File: src/rtl/cgra_config_sequencer.sv
// CGRA configuration sequencer: streams config entries into the array one per cycle,
// then runs execution for a programmed cycle count while tracking the active context.
module cgra_config_sequencer #(
    parameter int PE_ROW_SIZE             = 4,
    parameter int PE_ROW_BIT_LENGTH       = $clog2(PE_ROW_SIZE),
    parameter int PE_COLUMN_SIZE          = 4,
    parameter int PE_COLUMN_BIT_LENGTH    = $clog2(PE_COLUMN_SIZE),
    parameter int CONTEXT_SIZE            = 16,
    parameter int CONTEXT_SIZE_BIT_LENGTH = $clog2(CONTEXT_SIZE),
    parameter int INPUT_NUM_BIT_LENGTH    = 3,
    parameter int OPERATION_BIT_LENGTH    = 4,
    parameter int DATA_WIDTH              = 32,
    parameter int CYCLE_WIDTH             = 32
) (
    input  logic                               clk,
    input  logic                               reset_n,
    input  logic                               cmd_start,
    input  logic                               cmd_stop,
    input  logic [CYCLE_WIDTH-1:0]             cmd_num_entries,
    input  logic [CONTEXT_SIZE_BIT_LENGTH-1:0] cmd_context_max_id,
    input  logic [CYCLE_WIDTH-1:0]             cmd_exec_cycles,
    input  logic                               cfg_valid,
    output logic                               cfg_ready,
    input  logic [PE_ROW_BIT_LENGTH-1:0]       cfg_row,
    input  logic [PE_COLUMN_BIT_LENGTH-1:0]    cfg_col,
    input  logic [CONTEXT_SIZE_BIT_LENGTH-1:0] cfg_ctx,
    input  logic [INPUT_NUM_BIT_LENGTH-1:0]    cfg_in1,
    input  logic [INPUT_NUM_BIT_LENGTH-1:0]    cfg_in2,
    input  logic [OPERATION_BIT_LENGTH-1:0]    cfg_op,
    input  logic [DATA_WIDTH-1:0]              cfg_const,
    output logic [PE_ROW_BIT_LENGTH-1:0]       config_PE_row_index,
    output logic [PE_COLUMN_BIT_LENGTH-1:0]    config_PE_column_index,
    output logic [CONTEXT_SIZE_BIT_LENGTH-1:0] config_index,
    output logic [INPUT_NUM_BIT_LENGTH-1:0]    config_input_PE_index_1,
    output logic [INPUT_NUM_BIT_LENGTH-1:0]    config_input_PE_index_2,
    output logic [OPERATION_BIT_LENGTH-1:0]    config_op,
    output logic [DATA_WIDTH-1:0]              config_const_data,
    output logic                               write_config_data,
    output logic                               start_exec,
    output logic [CONTEXT_SIZE_BIT_LENGTH-1:0] mapping_context_max_id,
    output logic [CONTEXT_SIZE_BIT_LENGTH-1:0] cur_context,
    output logic [CYCLE_WIDTH-1:0]             iteration_count,
    output logic                               busy,
    output logic                               done,
    output logic                               aborted,
    output logic                               cfg_error
);

    typedef enum logic [1:0] {StIdle, StLoad, StExec, StDone} state_e;

    state_e                             r_state;
    state_e                             w_state_next;
    logic [CYCLE_WIDTH-1:0]             r_num_entries;
    logic [CYCLE_WIDTH-1:0]             r_exec_cycles;
    logic [CONTEXT_SIZE_BIT_LENGTH-1:0] r_ctx_max;
    logic [CYCLE_WIDTH-1:0]             r_entry_cnt;
    logic [CYCLE_WIDTH-1:0]             r_cycle_cnt;
    logic [CONTEXT_SIZE_BIT_LENGTH-1:0] r_cur_ctx;
    logic [CYCLE_WIDTH-1:0]             r_iter;
    logic                               r_cfg_error;
    logic                               r_aborted;
    logic                               r_write;
    logic [PE_ROW_BIT_LENGTH-1:0]       r_row;
    logic [PE_COLUMN_BIT_LENGTH-1:0]    r_col;
    logic [CONTEXT_SIZE_BIT_LENGTH-1:0] r_idx;
    logic [INPUT_NUM_BIT_LENGTH-1:0]    r_in1;
    logic [INPUT_NUM_BIT_LENGTH-1:0]    r_in2;
    logic [OPERATION_BIT_LENGTH-1:0]    r_op;
    logic [DATA_WIDTH-1:0]              r_const;

    logic w_accept;
    logic w_in_range;
    logic w_last_beat;
    logic w_exec_term;

    assign w_accept    = cfg_valid && (r_state == StLoad);
    // Widen to int so the range test stays meaningful when the index fields are oversized.
    assign w_in_range  = (int'(cfg_row) < PE_ROW_SIZE) && (int'(cfg_col) < PE_COLUMN_SIZE) &&
                         (cfg_ctx <= r_ctx_max);
    assign w_last_beat = (r_entry_cnt == r_num_entries - CYCLE_WIDTH'(1));
    assign w_exec_term = (r_exec_cycles != '0) && (r_cycle_cnt == r_exec_cycles);

    always_ff @(posedge clk) begin
        if (!reset_n) begin
            r_state <= StIdle;
        end else begin
            r_state <= w_state_next;
        end
    end

    always_comb begin
        w_state_next = r_state;
        cfg_ready    = 1'b0;
        start_exec   = 1'b0;
        busy         = 1'b1;
        done         = 1'b0;
        aborted      = 1'b0;
        unique case (r_state)
            StIdle: begin
                busy = 1'b0;
                if (cmd_start) begin
                    w_state_next = (cmd_num_entries != '0) ? StLoad : StExec;
                end
            end
            StLoad: begin
                cfg_ready = 1'b1;
                if (cmd_stop) begin
                    w_state_next = StDone;
                end else if (w_accept && w_last_beat) begin
                    w_state_next = StExec;
                end
            end
            StExec: begin
                start_exec = 1'b1;
                if (cmd_stop || w_exec_term) begin
                    w_state_next = StDone;
                end
            end
            StDone: begin
                done         = 1'b1;
                aborted      = r_aborted;
                w_state_next = StIdle;
            end
            default: w_state_next = StIdle;
        endcase
    end

    always_ff @(posedge clk) begin
        if (!reset_n) begin
            r_num_entries <= '0;
            r_exec_cycles <= '0;
            r_ctx_max     <= '0;
            r_entry_cnt   <= '0;
            r_cycle_cnt   <= '0;
            r_cur_ctx     <= '0;
            r_iter        <= '0;
            r_cfg_error   <= 1'b0;
            r_aborted     <= 1'b0;
            r_write       <= 1'b0;
            r_row         <= '0;
            r_col         <= '0;
            r_idx         <= '0;
            r_in1         <= '0;
            r_in2         <= '0;
            r_op          <= '0;
            r_const       <= '0;
        end else begin
            r_write <= 1'b0;
            unique case (r_state)
                StIdle: begin
                    if (cmd_start) begin
                        r_num_entries <= cmd_num_entries;
                        r_exec_cycles <= cmd_exec_cycles;
                        r_ctx_max     <= cmd_context_max_id;
                        r_entry_cnt   <= '0;
                        r_cycle_cnt   <= CYCLE_WIDTH'(1);
                        r_cur_ctx     <= '0;
                        r_iter        <= '0;
                        r_cfg_error   <= 1'b0;
                        r_aborted     <= 1'b0;
                    end
                end
                StLoad: begin
                    if (w_accept) begin
                        r_row       <= cfg_row;
                        r_col       <= cfg_col;
                        r_idx       <= cfg_ctx;
                        r_in1       <= cfg_in1;
                        r_in2       <= cfg_in2;
                        r_op        <= cfg_op;
                        r_const     <= cfg_const;
                        r_write     <= w_in_range;
                        r_entry_cnt <= r_entry_cnt + 1'b1;
                        if (!w_in_range) begin
                            r_cfg_error <= 1'b1;
                        end
                    end
                    if (cmd_stop) begin
                        r_aborted <= 1'b1;
                    end
                end
                StExec: begin
                    if (r_cycle_cnt != '1) begin
                        r_cycle_cnt <= r_cycle_cnt + 1'b1;
                    end
                    if (r_cur_ctx == r_ctx_max) begin
                        r_cur_ctx <= '0;
                        if (r_iter != '1) begin
                            r_iter <= r_iter + 1'b1;
                        end
                    end else begin
                        r_cur_ctx <= r_cur_ctx + 1'b1;
                    end
                    if (cmd_stop) begin
                        r_aborted <= 1'b1;
                    end
                end
                StDone: begin
                end
                default: begin
                end
            endcase
        end
    end

    assign config_PE_row_index     = r_row;
    assign config_PE_column_index  = r_col;
    assign config_index            = r_idx;
    assign config_input_PE_index_1 = r_in1;
    assign config_input_PE_index_2 = r_in2;
    assign config_op               = r_op;
    assign config_const_data       = r_const;
    assign write_config_data       = r_write;
    assign mapping_context_max_id  = r_ctx_max;
    assign cur_context             = r_cur_ctx;
    assign iteration_count         = r_iter;
    assign cfg_error               = r_cfg_error;

endmodule

File: config.mk
export PLATFORM = ihp-sg13g2
export DESIGN_NAME = cgra_config_sequencer
export DESIGN_NICKNAME = d
export VERILOG_FILES = /design/src/rtl/cgra_config_sequencer.sv
export SDC_FILE = /design/constraint.sdc
export NUM_CORES = 1
export LEC_CHECK = 0
export BUFFER_PORTS_ARGS = -buffer_cell sg13g2_buf_2
export CAP_MARGIN = 20
export CORE_UTILIZATION = 35
export DETAILED_ROUTE_END_ITERATION = 16
export PLACE_DENSITY = 0.61
export SLEW_MARGIN = 40
export SYNTH_ARGS = -nofsm -noshare
export SYNTH_HDL_FRONTEND = slang
export SYNTH_SLANG_ARGS = --single-unit
File: constraint.sdc
create_clock -name clk -period 2.9 [get_ports clk]
set_clock_uncertainty 0.05 [all_clocks]
set_input_delay 0.145 -clock clk [delete_from_list [all_inputs] [get_ports clk]]
set_output_delay 0.145 -clock clk [all_outputs]
set_load 0.01 [all_outputs]
==> impl_metrics.csv, run 1 <==
group,metric,value,unit
global_route,antenna_found_initial,0,
power_and_ir_drop,total_power,7.66,mW
setup_path,cp-startpoint,"r_num_entries[17]$_SDFFE_PN0P_",
worst_hold_path,worstHoldStart,"cmd_stop",
status,status,"finished, final reports clean",
clock_network,clockRootBuffer,"buf_8",
yosys,synth_ff_type,"dfrbpq_1",
place,io_buffers,219,
die,die_w,290,um
routing,wire_per_inst,25.3,um
setup_path,reg2reg_depth,7,
die,tap_cells,0,
timing,finalMaxSlewViolations,0,
setup_path,end_kind,"register",
power_and_ir_drop,vdd_ir_drop_max,7.65,mV
routing,dr.first_iter.drc_count,578,
routing,first_pass_iters,4,
timing,worst_pin_slew,0.466,ns
setup_path,cp_cell_sequence,"nor3_1 -> nand4_1 -> nor4_1 -> mux2_1 -> a221oi_1 -> nand4_1 -> a221oi_1",
place,finalWeightedCongestion,0.522,
setup_path,path_delay_family,"simple AND/OR/NAND/NOR gates",
die,ios,220,
timing,fin_crit,2.14,ns
clock_network,clockBufferDepth,3,
die,row_count,67,
clock_network,clock_latency,0.31,ns
place,dpl_worst_slack,0.764,ns
power_and_ir_drop,leakage,2360,nW
global_route,grt_pass1_vias,11500,
place,dp.cells,1882,
setup_path,max_stage_delay,0.32,ns
clock_network,cts_resized,0,
setup_path,cp_slowest_cell,"nor3_1",
setup_path,critPathArrivalTime,2.26,ns
global_route,grt_max_degree,9,
worst_hold_path,holdPathStages,3,
yosys,yosysSeqAreaShare,48.0,%
setup_path,cp_max_fo,6,
routing,drt-vias-per-instance,5.58,
clock_network,cts_tree,"done",
clock_network,cts_inserted_buffers,33,
clock_network,clk_pin_slew,0.03,ns
setup_path,cp_data_required_time,3.02,ns
layout,instances_no_fill,2035,
routing,via_count,11400,
worst_hold_path,holdPathEnd,"r_aborted$_SDFFE_PN0P_",
setup_path,rrSetupSlack,0.76,ns
yosys,postSynthCellCount,1470,
setup_path,reg2reg_to,"r_state[1]$_SDFFE_PN0P_",
timing,max_freq,468,MHz
clock_network,clock-sinks,223,
yosys,synth-seq-cells,223,
layout,nNetsFinal,2159,
global_route,grt-ovfl-total,0,
setup_path,rr_startpoint,"r_num_entries[17]$_SDFFE_PN0P_",
setup_path,path_buf_inv,0,
routing,finalWirelength,51.4,mm
timing,drv_fanout,0,
die,start_util,35.3,%
timing,rsz0062_at_grt,"false",
layout,fillers,3860,
timing,relSlewSlack,81.4,%
clock_network,cts_max_level,2,
layout,n_antenna_cell,0,
setup_path,crit_type,"reg -> reg",
global_route,grt_pass1_wl,78.8,mm
place,dp_hpwl,40.2,mm
routing,drc,0,
yosys,synth_area_per_cell,15.5,um^2
worst_hold_path,hold_class,"in -> reg",
layout,utilization,45.2,%
die,die-area,0.0841,mm^2
setup_path,crit_path_start_kind,"register",
die,core_area,0.0644,mm^2
timing,hold_viol,0,
layout,drive_gt1_share,13.1,%
timing,layout_setup_ws,0.762,ns
timing,tns,0,ns
run,maxCapViolations,0,
yosys,yosysWarnings,1,
global_route,gr-usage-all-layers,7.83,%
timing,finalCritPeriodShare,73.7,%
timing,setup_viol,0,
routing,ant_nets,0,
power_and_ir_drop,p_per_area,263,mW/mm^2
yosys,synth.distinct_cells,36,
layout,syn_to_final_growth,28.1,%
yosys,syn_area,0.0228,mm^2
die,die_h,290,um
[layout by cell type (no fill, tap or decap), types with 55 or more instances in the layout]
master	n
nand2_1	298
dfrbpq_1	223
tiehi	223
buf_2	221
a21oi_1	194
dlygate4sd3_1	119
buf_1	98
nor2_1	94
o21ai_1	67
xor2_1	65
nand3_1	55
[registers in the layout, indices dropped and copies added, names as in the netlist, 4 cells and up]
signal                  cells
config_index                4
r_num_entries              32
iteration_count            32
mapping_context_max_id      4
config_op                   4
r_entry_cnt                32
config_const_data          32
r_cycle_cnt                32
cur_context                 4
r_exec_cycles              32
[how the worst max path moves through the flow]
stage / to / cells past startpoint
floorplan: r_state[1]$_SDFFE_PN0P_ / 9
global placement: r_state[1]$_SDFFE_PN0P_ / 7
detailed placement: r_state[1]$_SDFFE_PN0P_ / 7
CTS: r_state[1]$_SDFFE_PN0P_ / 7
global route: r_state[1]$_SDFFE_PN0P_ / 7
finish: r_state[1]$_SDFFE_PN0P_ / 7
[where the power goes]
part           switching, mW  internal, mW
Sequential            0.0759          4.33
Combinational          0.464         0.363
Clock                  0.901          1.52
Total                   1.44          6.21
[layout make-up]
class / count / area (um^2) / share of cell area (%)
clock buffer: 33 / 1390 / 4.76
clock inverter: 1 / 5.44 / 0.0187
inverter: 33 / 185 / 0.635
multi-input combinational: 1084 / 10400 / 35.6
sequential: 223 / 10900 / 37.5
tie: 223 / 1620 / 5.55
timing repair buffer: 438 / 4660 / 16.0
[layer usage]
| metal | routed length [um] | track usage (%) | vias to the layer above |
|---|---|---|---|
| Metal4 | 1380 | 0.138 | 2 |
| Metal5 | 4 | 0 | - |
| Metal2 | 28200 | 20.0 | 5048 |
| Metal1 | - | - | 6081 |
| Metal3 | 21800 | 12.0 | 221 |
[synth_stat cells, types with 14 or more instances]
cell / count / share of area [%]
and2_1: 30 / 1.2
xor2_1: 65 / 4.1
nand2_1: 298 / 9.5
or3_1: 15 / 0.84
nor2_1: 94 / 3.0
dfrbpq_1: 223 / 48
nand4_1: 34 / 1.6
nor4_1: 36 / 1.7
nor3_1: 29 / 1.2
buf_1: 91 / 2.9
a21oi_1: 194 / 7.7
and4_1: 19 / 1.2
xnor2_1: 31 / 2.0
nand3_1: 55 / 2.2
inv_1: 32 / 0.77
o21ai_1: 67 / 2.7
buf_4: 14 / 0.89
[per-stage QoR]
step / cell area (um^2) / hold WS, ns
final: 29100 / 0.0347
after global routing: 29100 / 0.00143
after CTS: 29100 / 0.000488
after detailed placement: 25800 / 0.242
after global placement: 25800 / 0.236
after floorplan: 24400 / 0.196
[what timing repair did]
action                                 in CTS  in global routing
setup buffers                               0                  0
hold buffers                              119                  0
endpoints found under the hold margin     119                  0
[kinds of logic after synthesis]
family | synth area share (%)
simple gates | 26.3
flops | 48.0
compound gates | 12.1
buf+inv | 6.40
mux | 0.965
other cells | 0.0319
xor+xnor | 6.12
[worst register-to-register path, delay by kind of cell (launching register included)]
family | cells | stage delay, ns
mux | 1 | 0.23
compound gates | 2 | 0.34
flops | 1 | 0.20
simple gates | 4 | 1.19
(Power assumes the default switching activity.)
==> inputs of run 2 (changes only) <==
==> constraint.sdc (replaced) <==
create_clock -name clk -period 2.2 [get_ports clk]
set_clock_uncertainty 0.05 [all_clocks]
set_input_delay 0.11 -clock clk [delete_from_list [all_inputs] [get_ports clk]]
set_output_delay 0.11 -clock clk [all_outputs]
set_load 0.01 [all_outputs]
==> run 2 against run 1 <==
  * Sequential share of layout area down 0.16 points
  * Core utilization up 0.19 points
  * Clock power up 32%
  * Non-clock buffer count up 13
  * Hold slack better by 0.025 ns
==> impl_metrics.csv, run 2 (synthesized netlist as in run 1, its figures left out) <==
group,metric,value,unit
global_route,grt_pass1_vias,11500,
global_route,grt-ovfl-total,0,
layout,syn_to_final_growth,28.7,%
clock_network,clock-sinks,223,
clock_network,clk_pin_slew,0.03,ns
status,status,"finished, final reports clean",
timing,rsz0062_at_grt,"false",
setup_path,rr_startpoint,"r_num_entries[0]$_SDFFE_PN0P_",
layout,final_common_cell,"nand2_1",
layout,drive_gt1_share,13.3,%
routing,drc,0,
die,die-area,0.0841,mm^2
place,dpl_worst_slack,0.0892,ns
setup_path,crit_type,"reg -> reg",
routing,ant_nets,0,
clock_network,cts_inserted_buffers,33,
timing,finalCritPeriodShare,92.5,%
setup_path,cp_max_fo,8,
power_and_ir_drop,clockPowerShare,31.7,%
place,dp_hpwl,40.3,mm
setup_path,rrSetupSlack,0.17,ns
die,die_h,290,um
power_and_ir_drop,combinationalPowerShare,10.9,%
power_and_ir_drop,p_per_area,345,mW/mm^2
setup_path,reg2reg_to,"r_state[1]$_SDFFE_PN0P_",
setup_path,critPathArrivalTime,2.15,ns
layout,final_cell_mix,"nand2_1, buf_2, dfrbpq_1, tiehi, a21oi_1",
clock_network,clockRootBuffer,"buf_8",
timing,fin_crit,2.03,ns
routing,drt-vias-per-instance,5.60,
power_and_ir_drop,p_sw,1.91,mW
setup_path,max_stage_delay,0.30,ns
global_route,gr-usage-all-layers,7.85,%
timing,layout_setup_ws,0.166,ns
power_and_ir_drop,seq_power_share,57.4,%
layout,n_antenna_cell,0,
die,row_count,67,
layout,fillers,3880,
timing,hold_viol,0,
global_route,grt_pass1_wl,79.1,mm
timing,setup_viol,0,
timing,tns,0,ns
place,finalWeightedCongestion,0.531,
layout,nNetsFinal,2172,
power_and_ir_drop,vdd_ir_drop_max,6.73,mV
timing,worst_pin_slew,0.390,ns
setup_path,cp-startpoint,"r_num_entries[0]$_SDFFE_PN0P_",
run,maxCapViolations,0,
power_and_ir_drop,leakage,2350,nW
setup_path,cp_cell_sequence,"nor4_2 -> nand4_1 -> buf_1 -> buf_1 -> nor4_1 -> xnor2_1 -> a221oi_1 -> nand4_1 -> buf_4 -> a221oi_1",
die,ios,220,
timing,max_freq,492,MHz
place,io_buffers,219,
routing,dr.first_iter.drc_count,579,
global_route,antenna_found_initial,0,
routing,wire_per_inst,25.2,um
worst_hold_path,hold_class,"in -> reg",
clock_network,cts_max_level,2,
setup_path,end_kind,"register",
timing,finalMaxSlewViolations,0,
clock_network,clockBufferDepth,3,
die,start_util,35.3,%
clock_network,cts_tree,"done",
die,die_w,290,um
layout,utilization,45.4,%
routing,via_count,11500,
power_and_ir_drop,swShare,18.9,%
setup_path,reg2reg_depth,10,
die,tap_cells,0,
die,core_area,0.0644,mm^2
setup_path,cp_slowest_cell,"nor4_2",
routing,first_pass_iters,4,
global_route,grt_max_degree,9,
setup_path,cp-endpoint,"r_state[1]$_SDFFE_PN0P_",
clock_network,clock_latency,0.31,ns
timing,drv_fanout,0,
setup_path,crit_path_start_kind,"register",
power_and_ir_drop,p_int,8.20,mW
routing,finalWirelength,51.7,mm
timing,relSlewSlack,84.5,%
setup_path,cp_data_required_time,2.32,ns
[run 2: power groups by stage]
stage / clock network [mW] / registers, mW / logic (mW)
after global routing: 3.41 / 5.81 / 1.22
after CTS: 3.28 / 5.80 / 1.10
after global placement: 0 / 5.84 / 0.953
final: 3.21 / 5.80 / 1.10
after floorplan: 0 / 5.82 / 0.637
after detailed placement: 0 / 5.85 / 0.962
[run 2: worst max-delay path: cells and delay by family (launching register included)]
kind | cells | cell delay (ns)
AO/OA/AOI/OAI | 2 | 0.23
XOR/XNOR | 1 | 0.12
buffers and inverters | 3 | 0.45
flip-flops | 1 | 0.22
AND/OR/NAND/NOR | 4 | 0.82
[run 2: worst min path at each step]
stage / endpoint / slack (ns) / depth (start not counted) / startpoint
detailed placement: config_input_PE_index_2[2]$_SDFFE_PN0P_ / 0.23 / 3 / cfg_in2[2]
floorplan: config_PE_column_index[1]$_SDFFE_PN0P_ / 0.16 / 2 / cfg_col[1]
global route: r_aborted$_SDFFE_PN0P_ / 0.05 / 4 / cmd_start
finish: r_aborted$_SDFFE_PN0P_ / 0.06 / 4 / cmd_start
CTS: r_aborted$_SDFFE_PN0P_ / 0.03 / 4 / cmd_start
global placement: config_const_data[23]$_SDFFE_PN0P_ / 0.23 / 3 / cfg_const[23]
[run 2: per-stage QoR]
step	area (um^2)	std cells	total power, mW	hold WS (ns)
2_1_floorplan	24400	1692	6.45	0.161
3_3_place_gp	25900	1893	6.79	0.232
3_5_place_dp	25900	1893	6.81	0.234
4_1_cts	29300	2047	10.2	0.0346
5_1_grt	29300	2048	10.4	0.0500
6_report	29300	2048	10.1	0.0593
[run 2: area by class of cell]
| class | instances | area [um^2] | area share, % |
|---|---|---|---|
| Clock buffer | 33 | 1390 | 4.74 |
| Clock inverter | 1 | 5.44 | 0.0186 |
| Inverter | 33 | 185 | 0.632 |
| Multi-Input combinational cell | 1084 | 10400 | 35.4 |
| Sequential cell | 223 | 10900 | 37.3 |
| Tie cell | 223 | 1620 | 5.53 |
| Timing Repair Buffer | 451 | 4780 | 16.3 |
[run 2: metal layers]
| layer | share of wire, % | wire (um) | GRT usage (%) | up-vias |
|---|---|---|---|---|
| Metal2 | 54 | 28000 | 19.8 | 5140 |
| Metal5 | 0 | 0 | 0 | - |
| Metal3 | 43 | 22300 | 12.2 | 207 |
| Metal1 | - | - | - | 6116 |
| Metal4 | 2.6 | 1340 | 0.138 | 0 |
[run 2: what timing repair did]
item,in CTS,in global routing
setup endpoints to repair,0,2
setup buffers,0,1
resized for setup,0,0
hold buffers,120,0
endpoints found under the hold margin,122,0
==> inputs of run 3 (changes only) <==
==> constraint.sdc (replaced) <==
create_clock -name clk -period 2.2 [get_ports clk]
set_clock_uncertainty 0.05 [all_clocks]
set_input_delay 0.44 -clock clk [delete_from_list [all_inputs] [get_ports clk]]
set_output_delay 0.44 -clock clk [all_outputs]
set_load 0.01 [all_outputs]
==> run 3 against run 2 <==
  * Clock power is essentially flat
  * Setup slack gained 0.040 ns
  * Cell area shrank 6.4%
  * Wire length shrank 3.2%
  * Combinational power shrank 12%
  * Via count shrank 4.9%
  * Non-clock buffer count shrank 108
  * Maximum frequency grew 2.0%
  * Core utilization shrank 2.9 points
  * Critical path type unchanged
  * Critical endpoint unchanged
  * Largest power group unchanged
==> impl_metrics.csv, run 3 (synthesized netlist as in run 1, its figures left out) <==
group,metric,value,unit
status,status,"finished, final reports clean",
timing,drv_fanout,0,
layout,final_common_cell,"nand2_1",
clock_network,clockBufferDepth,3,
die,core_area,0.0644,mm^2
layout,final_cell_mix,"nand2_1, dfrbpq_1, tiehi, buf_2, a21oi_1",
clock_network,clock_latency,0.31,ns
global_route,antenna_found_initial,0,
layout,instances_no_fill,1940,
timing,rsz0062_at_grt,"false",
power_and_ir_drop,combinationalPowerShare,9.7,%
setup_path,cp_data_required_time,2.31,ns
layout,n_antenna_cell,0,
timing,worst_pin_slew,0.370,ns
clock_network,cts_inserted_buffers,33,
clock_network,clock-sinks,223,
power_and_ir_drop,seq_power_share,58.3,%
worst_hold_path,holdPathStages,2,
routing,ant_nets,0,
place,dp.cells,1905,
worst_hold_path,hold_class,"reg -> reg",
layout,multi_input_area,0.0104,mm^2
layout,drive_gt1_share,13.9,%
die,die_h,290,um
routing,finalWirelength,50.0,mm
setup_path,end_kind,"register",
clock_network,cts_max_level,2,
power_and_ir_drop,p_int,8.09,mW
worst_hold_path,holdPathEnd,"config_const_data[16]$_SDFFE_PN0P_",
global_route,grt_max_degree,9,
timing,finalCritPeriodShare,90.6,%
routing,dr.first_iter.drc_count,449,
timing,tns,0,ns
place,finalWeightedCongestion,0.526,
setup_path,crit_type,"reg -> reg",
power_and_ir_drop,leakage,2420,nW
power_and_ir_drop,clockPowerShare,32.0,%
layout,syn_to_final_growth,20.4,%
timing,relSlewSlack,85.3,%
routing,drc,0,
layout,fillers,4044,
clock_network,clockRootBuffer,"buf_8",
die,die_w,290,um
clock_network,postCtsSetupBuffers,0,
routing,drt-vias-per-instance,5.62,
run,maxCapViolations,0,
power_and_ir_drop,vdd_ir_drop_max,9.15,mV
setup_path,reg2reg_depth,10,
worst_hold_path,worstHoldStart,"config_const_data[16]$_SDFFE_PN0P_",
clock_network,clk_pin_slew,0.03,ns
die,row_count,67,
setup_path,critPathArrivalTime,2.11,ns
clock_network,cts_tree,"done",
setup_path,rrSetupSlack,0.21,ns
routing,via_count,10900,
die,start_util,35.3,%
layout,regArea,0.0109,mm^2
place,dp_hpwl,40.5,mm
global_route,grt-ovfl-total,0,
setup_path,rr_startpoint,"r_num_entries[0]$_SDFFE_PN0P_",
routing,first_pass_iters,4,
timing,hold_viol,0,
die,ios,220,
global_route,grt_pass1_wl,77.0,mm
die,tap_cells,0,
setup_path,reg2reg_to,"r_state[1]$_SDFFE_PN0P_",
die,die-area,0.0841,mm^2
timing,finalMaxSlewViolations,0,
setup_path,crit_path_start_kind,"register",
timing,setup_viol,0,
setup_path,cp_max_fo,7,
power_and_ir_drop,swShare,18.7,%
layout,nNetsFinal,2064,
power_and_ir_drop,p_per_area,363,mW/mm^2
timing,max_freq,501,MHz
global_route,grt_pass1_vias,11200,
timing,fin_crit,1.99,ns
power_and_ir_drop,total_power,9.95,mW
clock_network,cts_hold_buf,0,
clock_network,cts_resized,0,
place,io_buffers,219,
global_route,gr-usage-all-layers,7.65,%
routing,wire_per_inst,25.8,um
power_and_ir_drop,p_sw,1.86,mW
## run 3: cell count changes in the layout (fill, tap and decap cells not counted), sizes merged
cell / before / now
dlygate4sd3: 120 / 0
buf: 364 / 376
## run 3: how the worst max path moves through the flow
stage | startpoint | to | slack [ns] | cells past startpoint
floorplan | r_num_entries[5]$_SDFFE_PN0P_ | r_state[1]$_SDFFE_PN0P_ | 0.46 | 9
global route | r_num_entries[0]$_SDFFE_PN0P_ | r_state[1]$_SDFFE_PN0P_ | 0.03 | 10
finish | r_num_entries[0]$_SDFFE_PN0P_ | r_state[1]$_SDFFE_PN0P_ | 0.21 | 10
detailed placement | r_num_entries[0]$_SDFFE_PN0P_ | r_state[1]$_SDFFE_PN0P_ | 0.09 | 9
global placement | r_num_entries[0]$_SDFFE_PN0P_ | r_state[1]$_SDFFE_PN0P_ | 0.13 | 9
CTS | r_num_entries[0]$_SDFFE_PN0P_ | r_state[1]$_SDFFE_PN0P_ | 0.07 | 9
## run 3: metrics by stage
| stage | util [%] | hold slack (ns) | instance area [um^2] | setup slack [ns] |
|---|---|---|---|---|
| final | 42.5 | 0.248 | 27400 | 0.206 |
| after global routing | 42.5 | 0.210 | 27400 | 0.0254 |
| after CTS | 42.5 | 0.212 | 27400 | 0.0687 |
| after detailed placement | 40.3 | 0.241 | 26000 | 0.0859 |
| after global placement | 40.3 | 0.236 | 26000 | 0.127 |
| after floorplan | - | 0.224 | 24400 | 0.458 |
## run 3: worst max-delay path, cell delays in order (launching register included)
cell,delay (ns)
dfrbpq_1,0.23
nor4_2,0.31
nand4_1,0.20
buf_1,0.16
buf_1,0.14
nor4_1,0.19
xnor2_1,0.12
a221oi_1,0.11
nand4_1,0.13
buf_4,0.12
a221oi_1,0.11
## run 3: cell type report
class                           count  share of cell area [%]
Clock buffer                       33                    5.07
Clock inverter                      1                  0.0199
Timing Repair Buffer              343                    10.6
Sequential cell                   223                    39.9
Inverter                           33                   0.676
Multi-Input combinational cell   1084                    37.8
Tie cell                          223                    5.91
## run 3: power groups by stage
| stage | Sequential [mW] | Combinational [mW] | Clock [mW] |
|---|---|---|---|
| after global routing | 5.81 | 1.09 | 3.39 |
| after global placement | 5.84 | 0.957 | 0 |
| final | 5.80 | 0.968 | 3.18 |
| after detailed placement | 5.85 | 0.969 | 0 |
| after CTS | 5.80 | 0.974 | 3.24 |
| after floorplan | 5.82 | 0.637 | 0 |
## run 3: layer usage
layer | up-vias | GRT usage (%) | wire (um)
Metal5 | - | 0 | 0
Metal4 | 0 | 0.0153 | 973
Metal3 | 142 | 12.2 | 22100
Metal2 | 4867 | 19.1 | 27000
Metal1 | 5891 | - | -
